===== src/rtl/feature_map_streamer_pkg.sv =====
// Shared constants for the feature-map source streamer and its raster counter.
// Optional ZERO_PAD_BORDER_EN adds a one-pixel zero border around the frame.
package feature_map_streamer_pkg;

    localparam logic [1:0] ST_IDLE  = 2'd0;
    localparam logic [1:0] ST_ISSUE = 2'd1;
    localparam logic [1:0] ST_DRAIN = 2'd2;
    localparam logic [1:0] ST_DONE  = 2'd3;

    localparam int unsigned DEF_DATA_WIDHT = 32;
    localparam int unsigned DEF_CHANNELS   = 8;
    localparam int unsigned DEF_IMG_WIDHT  = 44;
    localparam int unsigned DEF_IMG_HEIGHT = 44;

    localparam int unsigned PIX_WIDTH    = DEF_DATA_WIDHT * DEF_CHANNELS;
    localparam int unsigned FRAME_PIXELS = DEF_IMG_WIDHT * DEF_IMG_HEIGHT;
    localparam int unsigned BORDER       = 1;

    function automatic int unsigned frame_beats(input int unsigned w, input int unsigned h);
`ifdef ZERO_PAD_BORDER_EN
        return (w + 2 * BORDER) * (h + 2 * BORDER);
`else
        return w * h;
`endif
    endfunction

endpackage


===== src/rtl/feature_map_streamer_raster_counter.sv =====
// Row/column raster scanner with a running word address and last-pixel flag.
// The address advances only on positions flagged by addr_en_i, and wraps with the scan.
module raster_counter #(
    parameter int unsigned ROWS       = 44,
    parameter int unsigned COLS       = 44,
    parameter int unsigned ADDR_WIDTH = 11,
    parameter int unsigned RW         = $clog2(ROWS + 1),
    parameter int unsigned CW         = $clog2(COLS + 1)
) (
    input  logic                  clk,
    input  logic                  rst,
    input  logic                  en_i,
    input  logic                  addr_en_i,
    output logic [RW-1:0]         row_o,
    output logic [CW-1:0]         col_o,
    output logic [ADDR_WIDTH-1:0] addr_o,
    output logic                  last_o
);

    logic [RW-1:0]         row_q, row_d;
    logic [CW-1:0]         col_q, col_d;
    logic [ADDR_WIDTH-1:0] addr_q, addr_d;
    logic                  last;

    assign last = (row_q == RW'(ROWS - 1)) && (col_q == CW'(COLS - 1));

    always_comb begin
        row_d  = row_q;
        col_d  = col_q;
        addr_d = addr_q;
        if (en_i) begin
            if (last) begin
                row_d  = '0;
                col_d  = '0;
                addr_d = '0;
            end else begin
                if (col_q == CW'(COLS - 1)) begin
                    col_d = '0;
                    row_d = row_q + 1'b1;
                end else begin
                    col_d = col_q + 1'b1;
                end
                if (addr_en_i) begin
                    addr_d = addr_q + 1'b1;
                end
            end
        end
    end

    always_ff @(posedge clk) begin
        if (rst) begin
            row_q  <= '0;
            col_q  <= '0;
            addr_q <= '0;
        end else begin
            row_q  <= row_d;
            col_q  <= col_d;
            addr_q <= addr_d;
        end
    end

    assign row_o  = row_q;
    assign col_o  = col_q;
    assign addr_o = addr_q;
    assign last_o = last;

endmodule


===== src/rtl/feature_map_streamer.sv =====
// Source-end streamer: reads a stored feature map from sync RAM in raster order.
// Build option ZERO_PAD_BORDER_EN emits a one-pixel zero border without RAM reads.
module feature_map_streamer
    import feature_map_streamer_pkg::*;
#(
    parameter int unsigned DATA_WIDHT = DEF_DATA_WIDHT,
    parameter int unsigned CHANNELS   = DEF_CHANNELS,
    parameter int unsigned IMG_WIDHT  = DEF_IMG_WIDHT,
    parameter int unsigned IMG_HEIGHT = DEF_IMG_HEIGHT,
    parameter int unsigned ADDR_WIDTH = 11
) (
    input  logic                           clk,
    input  logic                           rst,
    input  logic                           Start,
    input  logic                           Pause,
    output logic                           Mem_Rd_En,
    output logic [ADDR_WIDTH-1:0]          Mem_Addr,
    input  logic [DATA_WIDHT*CHANNELS-1:0] Mem_Data,
    output logic [DATA_WIDHT*CHANNELS-1:0] Data_Out,
    output logic                           Valid_Out,
    output logic                           Busy,
    output logic                           Done
);

    localparam int unsigned PW = DATA_WIDHT * CHANNELS;
`ifdef ZERO_PAD_BORDER_EN
    localparam bit          PAD_EN = 1'b1;
    localparam int unsigned SCAN_W = IMG_WIDHT + 2 * BORDER;
    localparam int unsigned SCAN_H = IMG_HEIGHT + 2 * BORDER;
`else
    localparam bit          PAD_EN = 1'b0;
    localparam int unsigned SCAN_W = IMG_WIDHT;
    localparam int unsigned SCAN_H = IMG_HEIGHT;
`endif
    localparam int unsigned RW = $clog2(SCAN_H + 1);
    localparam int unsigned CW = $clog2(SCAN_W + 1);

    logic [1:0]            state_q, state_d;
    logic [RW-1:0]         row;
    logic [CW-1:0]         col;
    logic [ADDR_WIDTH-1:0] cnt_addr;
    logic                  last_pix;
    logic                  issue;
    logic                  border;
    logic                  rd_en;
    logic [ADDR_WIDTH-1:0] addr_hold_q;
    logic                  v1_q, pad1_q;
    logic                  valid_q;
    logic [PW-1:0]         data_q;

    assign issue  = (state_q == ST_ISSUE) && !Pause;
    assign border = PAD_EN && ((row == '0) || (row == RW'(SCAN_H - 1)) ||
                               (col == '0) || (col == CW'(SCAN_W - 1)));
    assign rd_en  = issue && !border;

    raster_counter #(
        .ROWS       (SCAN_H),
        .COLS       (SCAN_W),
        .ADDR_WIDTH (ADDR_WIDTH)
    ) u_raster_counter (
        .clk       (clk),
        .rst       (rst),
        .en_i      (issue),
        .addr_en_i (!border),
        .row_o     (row),
        .col_o     (col),
        .addr_o    (cnt_addr),
        .last_o    (last_pix)
    );

    always_comb begin
        state_d = state_q;
        case (state_q)
            ST_IDLE:  if (Start) state_d = ST_ISSUE;
            ST_ISSUE: if (issue && last_pix) state_d = ST_DRAIN;
            // Stage-2 beat still leaves this cycle, so Done lands right after it
            ST_DRAIN: if (!v1_q) state_d = ST_DONE;
            default:  state_d = ST_IDLE;
        endcase
    end

    always_ff @(posedge clk) begin
        if (rst) begin
            state_q     <= ST_IDLE;
            addr_hold_q <= '0;
            v1_q        <= 1'b0;
            pad1_q      <= 1'b0;
            valid_q     <= 1'b0;
            data_q      <= '0;
        end else begin
            state_q <= state_d;
            if (rd_en) begin
                addr_hold_q <= cnt_addr;
            end
            v1_q    <= issue;
            pad1_q  <= issue && border;
            valid_q <= v1_q;
            if (v1_q) begin
                data_q <= pad1_q ? '0 : Mem_Data;
            end
        end
    end

    assign Mem_Rd_En = rd_en;
    assign Mem_Addr  = rd_en ? cnt_addr : addr_hold_q;
    assign Data_Out  = data_q;
    assign Valid_Out = valid_q;
    assign Busy      = (state_q == ST_ISSUE) || (state_q == ST_DRAIN);
    assign Done      = (state_q == ST_DONE);

endmodule


===== config.mk =====
export PLATFORM = ihp-sg13g2
export DESIGN_NAME = feature_map_streamer
export DESIGN_NICKNAME = d
export VERILOG_FILES = /design/src/rtl/feature_map_streamer_pkg.sv /design/src/rtl/feature_map_streamer_raster_counter.sv /design/src/rtl/feature_map_streamer.sv
export SDC_FILE = /design/constraint.sdc
export NUM_CORES = 1
export LEC_CHECK = 0
export BUFFER_PORTS_ARGS = -buffer_cell sg13g2_buf_2
export CORE_MARGIN = 20
export CORE_UTILIZATION = 40
export DETAILED_ROUTE_END_ITERATION = 12
export GPL_TIMING_DRIVEN = 0
export PLACE_DENSITY_LB_ADDON = 0.08
export SETUP_SLACK_MARGIN = 0.02
export SLEW_MARGIN = 10
export SYNTH_ARGS = -nofsm -noshare
export SYNTH_HDL_FRONTEND = slang
export SYNTH_HIERARCHICAL = 1
export SYNTH_SLANG_ARGS = --single-unit

===== constraint.sdc =====
create_clock -name clk -period 3.1 [get_ports clk]
set_clock_uncertainty 0.2 [all_clocks]
set_input_delay 0.62 -clock clk [delete_from_list [all_inputs] [get_ports clk]]
set_output_delay 0.62 -clock clk [all_outputs]
set_load 0.1 [all_outputs]

## Word-level counts from Yosys, hierarchy flattened

Index checks and enable logic that the tools add are counted.

| word-level totals | value |
|---|---|
| bits of input ports | 260 |
| word-level logic and storage cells | 38 |
| output and inout bits | 271 |
| bits in registers | 294 |

| operators by class | value |
|---|---|
| add/sub/neg operators | 3 |
| muxes and demuxes | 10 |
| reductions and logical operators | 9 |
| eq/ne operators | 8 |

Operators by type and width:

| operator | number |
|---|---|
| 6-bit two-way mux | 4 |
| 11-bit two-way mux | 2 |
| 6-bit by 1-bit adder with 6-bit output (second input constant) | 2 |
| 6-bit == test (second input constant) | 2 |
| 11-bit by 1-bit adder with 11-bit output (second input constant) | 1 |
| 2-bit two-way mux | 3 |
| 2-bit case mux with 3 select lines | 1 |
| 2-bit == test (second input constant) | 2 |
| 2-bit inequality test (second input constant) | 2 |
| 1-bit logical AND | 3 |
| 3-bit AND reduction | 1 |
| 2-bit by 1-bit == test with 1-bit output (second input constant) | 1 |
| 2-bit logical NOT | 1 |
| 2-bit by 1-bit inequality test with 1-bit output (second input constant) | 1 |
| 2-bit AND reduction | 1 |
| 2-bit nonzero test | 1 |
| 1-bit logical NOT | 1 |
| 1-bit logical OR | 1 |

## Logic depth before layout (Yosys ltp)

Gate-level depths: netlist (run 1).

| depth | value |
|---|---|
| depth after elaboration | 5 |
| depth in mapped cells | 10 |
| depth with buffers taken out | 7 |

## Cells and area by module

Netlist (run 1), hierarchy kept.

By module, submodules not included:

| module | cells an instance | instances | sequential area each (µm²) | area an instance (µm²) |
|---|---|---|---|---|
| feature_map_streamer | 1193 | 1 | 13276.0 | 21673.0 |
| raster_counter | 135 | 1 | 1126.7 | 2266.1 |

## Worst setup path before layout (run 1)

OpenSTA, ideal clock, no wires.

| timing path | value |
|---|---|
| path kind | input to output |
| start point | input port Pause |
| end point | output port Mem_Addr[0] |
| path buffers | 2 |
| stages | 4 |
| slack | 0.977 ns |
| arrival time | 1.303 ns |
| data required time | 2.280 ns |
| cell sequence | nor3_2 > buf_8 > buf_16 > mux2_1 |

| on the way | value |
|---|---|
| longest elaborated chain between the ends | 3 |

Ends and longest elaborated chain:

| what | RTL line | RTL |
|---|---|---|
| start, declared | feature_map_streamer.sv:15 | `input logic Pause,` |
| 1-bit logical NOT | feature_map_streamer.sv:51 | `assign issue = (state_q == ST_ISSUE) && !Pause;` |
| 1-bit logical AND | feature_map_streamer.sv:51 |  |
| via Mem_Rd_En | feature_map_streamer.sv:16 | `output logic Mem_Rd_En,` |
| 11-bit two-way mux | n/a |  |
| end, declared | feature_map_streamer.sv:17 | `output logic [ADDR_WIDTH-1:0] Mem_Addr,` |

The timed path passes the listed nets, and every way through them passes these cells.

## Final worst setup path (run 1)

| timing path | value |
|---|---|
| start point | input port Pause |
| end point | output port Mem_Addr[9] |

| on the way | value |
|---|---|
| longest elaborated chain between the ends | 3 |

Ends and longest elaborated chain:

| what | RTL line |
|---|---|
| 1-bit logical NOT | feature_map_streamer.sv:51 |
| 1-bit logical AND | feature_map_streamer.sv:51 |
| 11-bit two-way mux | n/a |

Every way passes these cells.

==> results.ini, run 1 <==
[timing]
setup_tns_ps=0
finalSetupViolCount=0
grt_setup_unrepaired=false
hold_viol=0
slew_headroom=0.876
maxSlewViolCount=0
min_period_over_period=0.822
max_freq_ghz=0.392
fin_crit_ps=2550
worst_slew_pin_slew_ps=310
drv_fanout=0

[logic_synthesis]
syn-cell-area_mm2=0.0239
ys_seq_area_frac=0.602
ys.flop_type=dfrbpq_1
ys_types=36
syn_inst=1328
synth_seq_cells=294
avgSynthCellArea_um2=18.0
yosys_warnings=4

[layout]
final_layout_size_suffix_gt1_frac=0.301
n_antenna_cell=0
final_common_cell=buf_2
area_delta_synth_final_pct=40.4
fillCellCount=3368
most-common-layout-cells=buf_2, tiehi, dfrbpq_1, a21oi_1, nand2_1
nets=2557

[die]
initial_utilization=0.405
std_cell_rows=64
taps=0
fp.dieH_um=285
die_area_mm2=0.0810
die_w_um=285
num_io_pins=531
core_area_mm2=0.0591

[grt]
grt_pass1_wl_mm=94.2
globalRouteOverflowTotal=0
grt_usage=0.104
grt_max_degree=11
antenna_found_initial=0
grt_pass1_vias=12200

[routing]
wl_mm=66.6
first_pass_iters=4
wl_metal2_mm=35.5
drtIter0Drc=495
vias=11700
vias_per_cell=5.09
wl_per_cell_um=29.0
antenna_left=0
wl_metal4_mm=1.05
drc=0
metal3WireLength_mm=30.0

[worst_setup_path]
critPathRequiredTime_ps=2280
slowest_stage=buf_1
crit_chain=buf_2 > nor3_2 > buf_8 > buf_16 > buf_1 > buf_1 > mux2_1 > buf_2
cp_max_fo=8
crit_type=in2out
cp_slowest_stage_delay_ps=240
cp-end-kind=output port
startpoint_type=input pin
cp.arrival_ps=1730

[clocking]
post_cts_resized=0
clk_pin_slew_ps=30
ctsHoldBuffers=0
clockRootBuffer=buf_8
clock_sinks=294
htreeDepth=3
post-cts-setup-buffers=0
clock_latency_ps=300
max-clock-path-buffers=3
cts_made_buffers=46
cts_tree=built

[place]
hpwl_mm=55.2
gp_congestion=0.606
io_buffers=530

[power]
cellPowerDensity_mw_per_mm2=277
leakagePower_nw=1760
p_total_mw=9.33
vdd_ir_drop_max_v=0.00502

[status]
status=finished, final reports clean

[flow_run]
max-cap-violations=0

[worst_hold_path]
hold_class=reg2reg

==> worst paths after layout <==
kind                                        endpoint  slack, ps  cells after the start                  startpoint
max                                      Mem_Addr[9]        550                      8                       Pause
min                       Data_Out[100]$_SDFFE_PP0P_        100                      2  Data_Out[100]$_SDFFE_PP0P_
max reg2reg  u_raster_counter/addr_o[5]$_SDFFE_PP0P_        920                     12     state_q[0]$_SDFFE_PP0P_
min reg2reg               Data_Out[100]$_SDFFE_PP0P_        100                      2  Data_Out[100]$_SDFFE_PP0P_
==> layer usage <==
layer | part of all wire | GRT usage | up-vias
Metal2 | 0.53 | 0.254 | 5360
Metal1 | - | - | 6212
Metal4 | 0.016 | 0.000695 | 4
Metal3 | 0.45 | 0.168 | 136
Metal5 | 0.00023 | 0 | -
==> power breakdown <==
group	switching (mW)	internal (mW)
Sequential	0.0302	5.26
Clock	1.13	2.08
Combinational	0.559	0.260
==> synth_stat cells, types with 2 or more instances <==
master / count / area share
a21oi_1: 269 / 0.10
a22oi_1: 2 / 0.00091
buf_1: 4 / 0.0012
buf_16: 3 / 0.0057
buf_2: 78 / 0.030
buf_8: 13 / 0.013
dfrbpq_1: 294 / 0.60
inv_1: 9 / 0.0020
mux2_1: 18 / 0.014
mux2_2: 5 / 0.0042
nand2_1: 265 / 0.080
nand2b_1: 259 / 0.098
nand3_1: 6 / 0.0023
nand4_1: 6 / 0.0027
nor2_1: 14 / 0.0042
nor2b_1: 26 / 0.0099
nor3_1: 4 / 0.0015
nor3_2: 3 / 0.0020
nor4_1: 2 / 0.00091
o21ai_1: 16 / 0.0061
or3_1: 5 / 0.0027
or3_2: 4 / 0.0024
tiehi: 2 / 0.00061
xnor2_1: 5 / 0.0030
xor2_1: 5 / 0.0030
==> stage by stage <==
step,setup slack (ps),utilization,hold WS (ps),instance area (µm²),std cells
6_report,552,0.569,98.9,33600,2299
3_5_place_dp,512,0.534,89.4,31600,2249
3_3_place_gp,909,0.523,91.2,30900,2154
2_1_floorplan,977,-,93.1,26100,1624
4_1_cts,512,0.569,97.5,33600,2299
5_1_grt,440,0.569,110,33600,2299
==> layout make-up <==
type | instances | area (µm²) | share of cell area
multi-input cells | 924 | 8280 | 0.246
flip-flops and latches | 294 | 14400 | 0.428
clock inverters | 1 | 7.26 | 0.000216
clock buffers | 49 | 2030 | 0.0603
inverters | 10 | 67.1 | 0.00200
tie cells | 298 | 2160 | 0.0643
plain buffers | 98 | 1180 | 0.0351
repair buffers | 625 | 5500 | 0.164
==> sequential cells by signal (all words and copies together) (netlist names) <==
signal and flops:
Data_Out 256, Valid_Out 1, addr_hold_q 11, state_q 2
u_raster_counter/addr_o 11, u_raster_counter/col_o 6, u_raster_counter/row_o 6, v1_q 1
==> kinds of logic (layout without fill, tap and decap cells) <==
| logic type | count (synthesis) | in the layout | synth area share |
|---|---|---|---|
| multiplexers | 23 | 23 | 0.0178 |
| XOR/XNOR | 10 | 10 | 0.00606 |
| other | 2 | 298 | 0.000606 |
| AO/OA/AOI/OAI | 289 | 289 | 0.110 |
| flip-flops | 294 | 294 | 0.602 |
| AND/OR/NAND/NOR | 602 | 602 | 0.212 |
| buffers and inverters | 108 | 783 | 0.0521 |
==> critical path, delay by kind of cell <==
kind	cells	cell delay, ps
buffers and inverters	6	810
multiplexers	1	210
AND/OR/NAND/NOR	1	90
Note: power is estimated with default switching activity, not from simulation.
==> inputs of run 2 (changes only) <==
==> constraint.sdc (replaced) <==
create_clock -name clk -period 2.25 [get_ports clk]
set_clock_uncertainty 0.2 [all_clocks]
set_input_delay 0.45 -clock clk [delete_from_list [all_inputs] [get_ports clk]]
set_output_delay 0.45 -clock clk [all_outputs]
set_load 0.1 [all_outputs]
==> run 2 against run 1 <==
Global-route usage about the same. Worst hold slack worse by 1.4 ps. Non-clock buffer count down 1. First-iteration DRC count down 6.3%. Combinational power up 38%. Routed wire length about the same. Largest power group unchanged. Highest routed layer unchanged.
==> results.ini, run 2 (synthesis gave the netlist of run 1 again) <==
[routing]
metal3WireLength_mm=30.0  ; -0.11%
vias_per_cell=5.09  ; -0.17%
wl_per_cell_um=29.0  ; +0.12%
drtIter0Drc=464  ; -6.3%
wl_mm=66.6  ; about the same
vias=11700  ; -0.21%
first_pass_iters=5  ; +1
drc=0  ; unchanged
antenna_left=0  ; unchanged
wl_metal4_mm=1.02  ; -2.4%
wl_metal2_mm=35.6  ; +0.32%

[timing]
maxSlewViolCount=0  ; unchanged
worst_slew_pin_slew_ps=310  ; +0.0286 ps
setup_ws_ps=181  ; -371 ps
drv_fanout=0  ; unchanged
fin_crit_ps=2070
finalSetupViolCount=0  ; unchanged
hold_viol=0  ; unchanged
max_freq_ghz=0.483
slew_headroom=0.876  ; about the same
whs_ps=97.6  ; -1.36 ps
min_period_over_period=0.919
grt_setup_unrepaired=false
setup_tns_ps=0  ; unchanged

[layout]
post-route-util=0.570  ; +0.00147
largest_register_ffs=256  ; unchanged
nets=2556  ; -0.039%
finalInstanceArea_mm2=0.0337  ; +0.26%
instances_no_fill=2298  ; -0.043%
area_delta_synth_final_pct=40.8
most-common-layout-cells=buf_2, tiehi, dfrbpq_1, a21oi_1, nand2_1
n_antenna_cell=0  ; unchanged
final_common_cell=buf_2
final_layout_size_suffix_gt1_frac=0.302  ; +0.00144

[worst_setup_path]
crit_chain=buf_16 > inv_8 > nor3_2 > buf_8 > buf_16 > buf_2 > mux2_1 > buf_4
cpMostUsedCell=buf_16
cp.arrival_ps=1420  ; -310 ps
r2r_start=state_q[0]$_SDFFE_PP0P_
startpoint=state_q[0]$_SDFFE_PP0P_
critPathRequiredTime_ps=1600  ; -680 ps
crit_type=reg2out
reg2reg_depth=11  ; -1
cp_max_fo=8  ; unchanged
slowest_stage=dfrbpq_1
r2r-end=u_raster_counter/addr_o[5]$_SDFFE_PP0P_
cp_slowest_stage_delay_ps=210  ; -30 ps
cp-end-kind=output port
startpoint_type=flip-flop
crit_end=Mem_Addr[1]
r2r_slack_ps=400  ; -520 ps

[power]
vdd_ir_drop_max_v=0.00692  ; +38%
leakagePower_nw=1760  ; -0.18%
cellPowerDensity_mw_per_mm2=381  ; +37%
p_total_mw=12.8  ; +38%

[place]
gp_congestion=0.606  ; unchanged
place_inst=2249  ; unchanged
hpwl_mm=55.2  ; unchanged
io_buffers=530  ; unchanged
placed_area_mm2=0.0316  ; unchanged
place_ws_ps=-157  ; -668 ps

[grt]
grt_pass1_vias=12300  ; +0.041%
antenna_found_initial=0  ; unchanged
grt_usage=0.104  ; about the same
grt_pass1_wl_mm=94.3  ; about the same
globalRouteOverflowTotal=0  ; unchanged
grt_max_degree=11  ; unchanged

[clocking]
clock_latency_ps=300  ; about the same
clockRootBuffer=buf_8
clock_sinks=294  ; unchanged
clk_pin_slew_ps=30  ; about the same
max-clock-path-buffers=3  ; unchanged
htreeDepth=3  ; unchanged
post-cts-setup-buffers=0  ; unchanged
ctsHoldBuffers=0  ; unchanged
cts_made_buffers=46  ; unchanged
cts_tree=built

[die]
die_w_um=285  ; unchanged
die_area_mm2=0.0810  ; unchanged
fp.dieH_um=285  ; unchanged
initial_utilization=0.405  ; unchanged
num_io_pins=531  ; unchanged
taps=0  ; unchanged
std_cell_rows=64  ; unchanged
core_area_mm2=0.0591  ; unchanged

[flow_run]
max-cap-violations=0  ; unchanged

[status]
status=finished, final reports clean

[worst_hold_path]
hold_class=reg2reg

-- run 2: how the worst min path moves through the flow --
| stage | startpoint | to | cells after the start |
|---|---|---|---|
| after detailed placement | Data_Out[100]$_SDFFE_PP0P_ | Data_Out[100]$_SDFFE_PP0P_ | 2 |
| final | Data_Out[100]$_SDFFE_PP0P_ | Data_Out[100]$_SDFFE_PP0P_ | 2 |
| after global placement | Data_Out[129]$_SDFFE_PP0P_ | Data_Out[129]$_SDFFE_PP0P_ | 2 |
| after CTS | Mem_Data[140] | Data_Out[140]$_SDFFE_PP0P_ | 3 |
| after floorplan | u_raster_counter/col_o[5]$_SDFFE_PP0P_ | u_raster_counter/col_o[5]$_SDFFE_PP0P_ | 2 |
| after global routing | rst | u_raster_counter/col_o[5]$_SDFFE_PP0P_ | 2 |
-- run 2: layer usage --
layer / share of wire / global-route usage
Metal2: 0.53 / 0.254
Metal3: 0.45 / 0.168
Metal4: 0.015 / 0.000695
Metal5: 0.00020 / 0
-- run 2: layout make-up --
| cell class | instances | area (µm²) |
|---|---|---|
| fillers | 3366 | 25400 |
| flip-flops and latches | 294 | 14400 |
| multi-input cells | 924 | 8280 |
| repair buffers | 624 | 5580 |
| tie cells | 298 | 2160 |
| clock buffers | 49 | 2030 |
| plain buffers | 98 | 1180 |
| inverters | 10 | 67.1 |
| clock inverters | 1 | 7.26 |
-- run 2: what timing repair did --
action | CTS | global route
endpoints found under the hold margin | 0 | 0
gates resized for setup | 13 | 5
setup endpoints to repair | 11 | 11
gates cloned | 0 | 0
pin swaps | 0 | 0
-- run 2: power breakdown --
| group | internal (mW) | switching (mW) |
|---|---|---|
| sequential | 7.24 | 0.0417 |
| clock | 2.87 | 1.56 |
| combinational | 0.361 | 0.771 |
| total | 10.5 | 2.37 |
-- run 2: worst max-delay path, delay by kind of cell, from the launching register on --
kind | cells | cell delay [ps]
buf+inv | 6 | 610
simple gates | 1 | 100
mux | 1 | 200
flops | 1 | 210
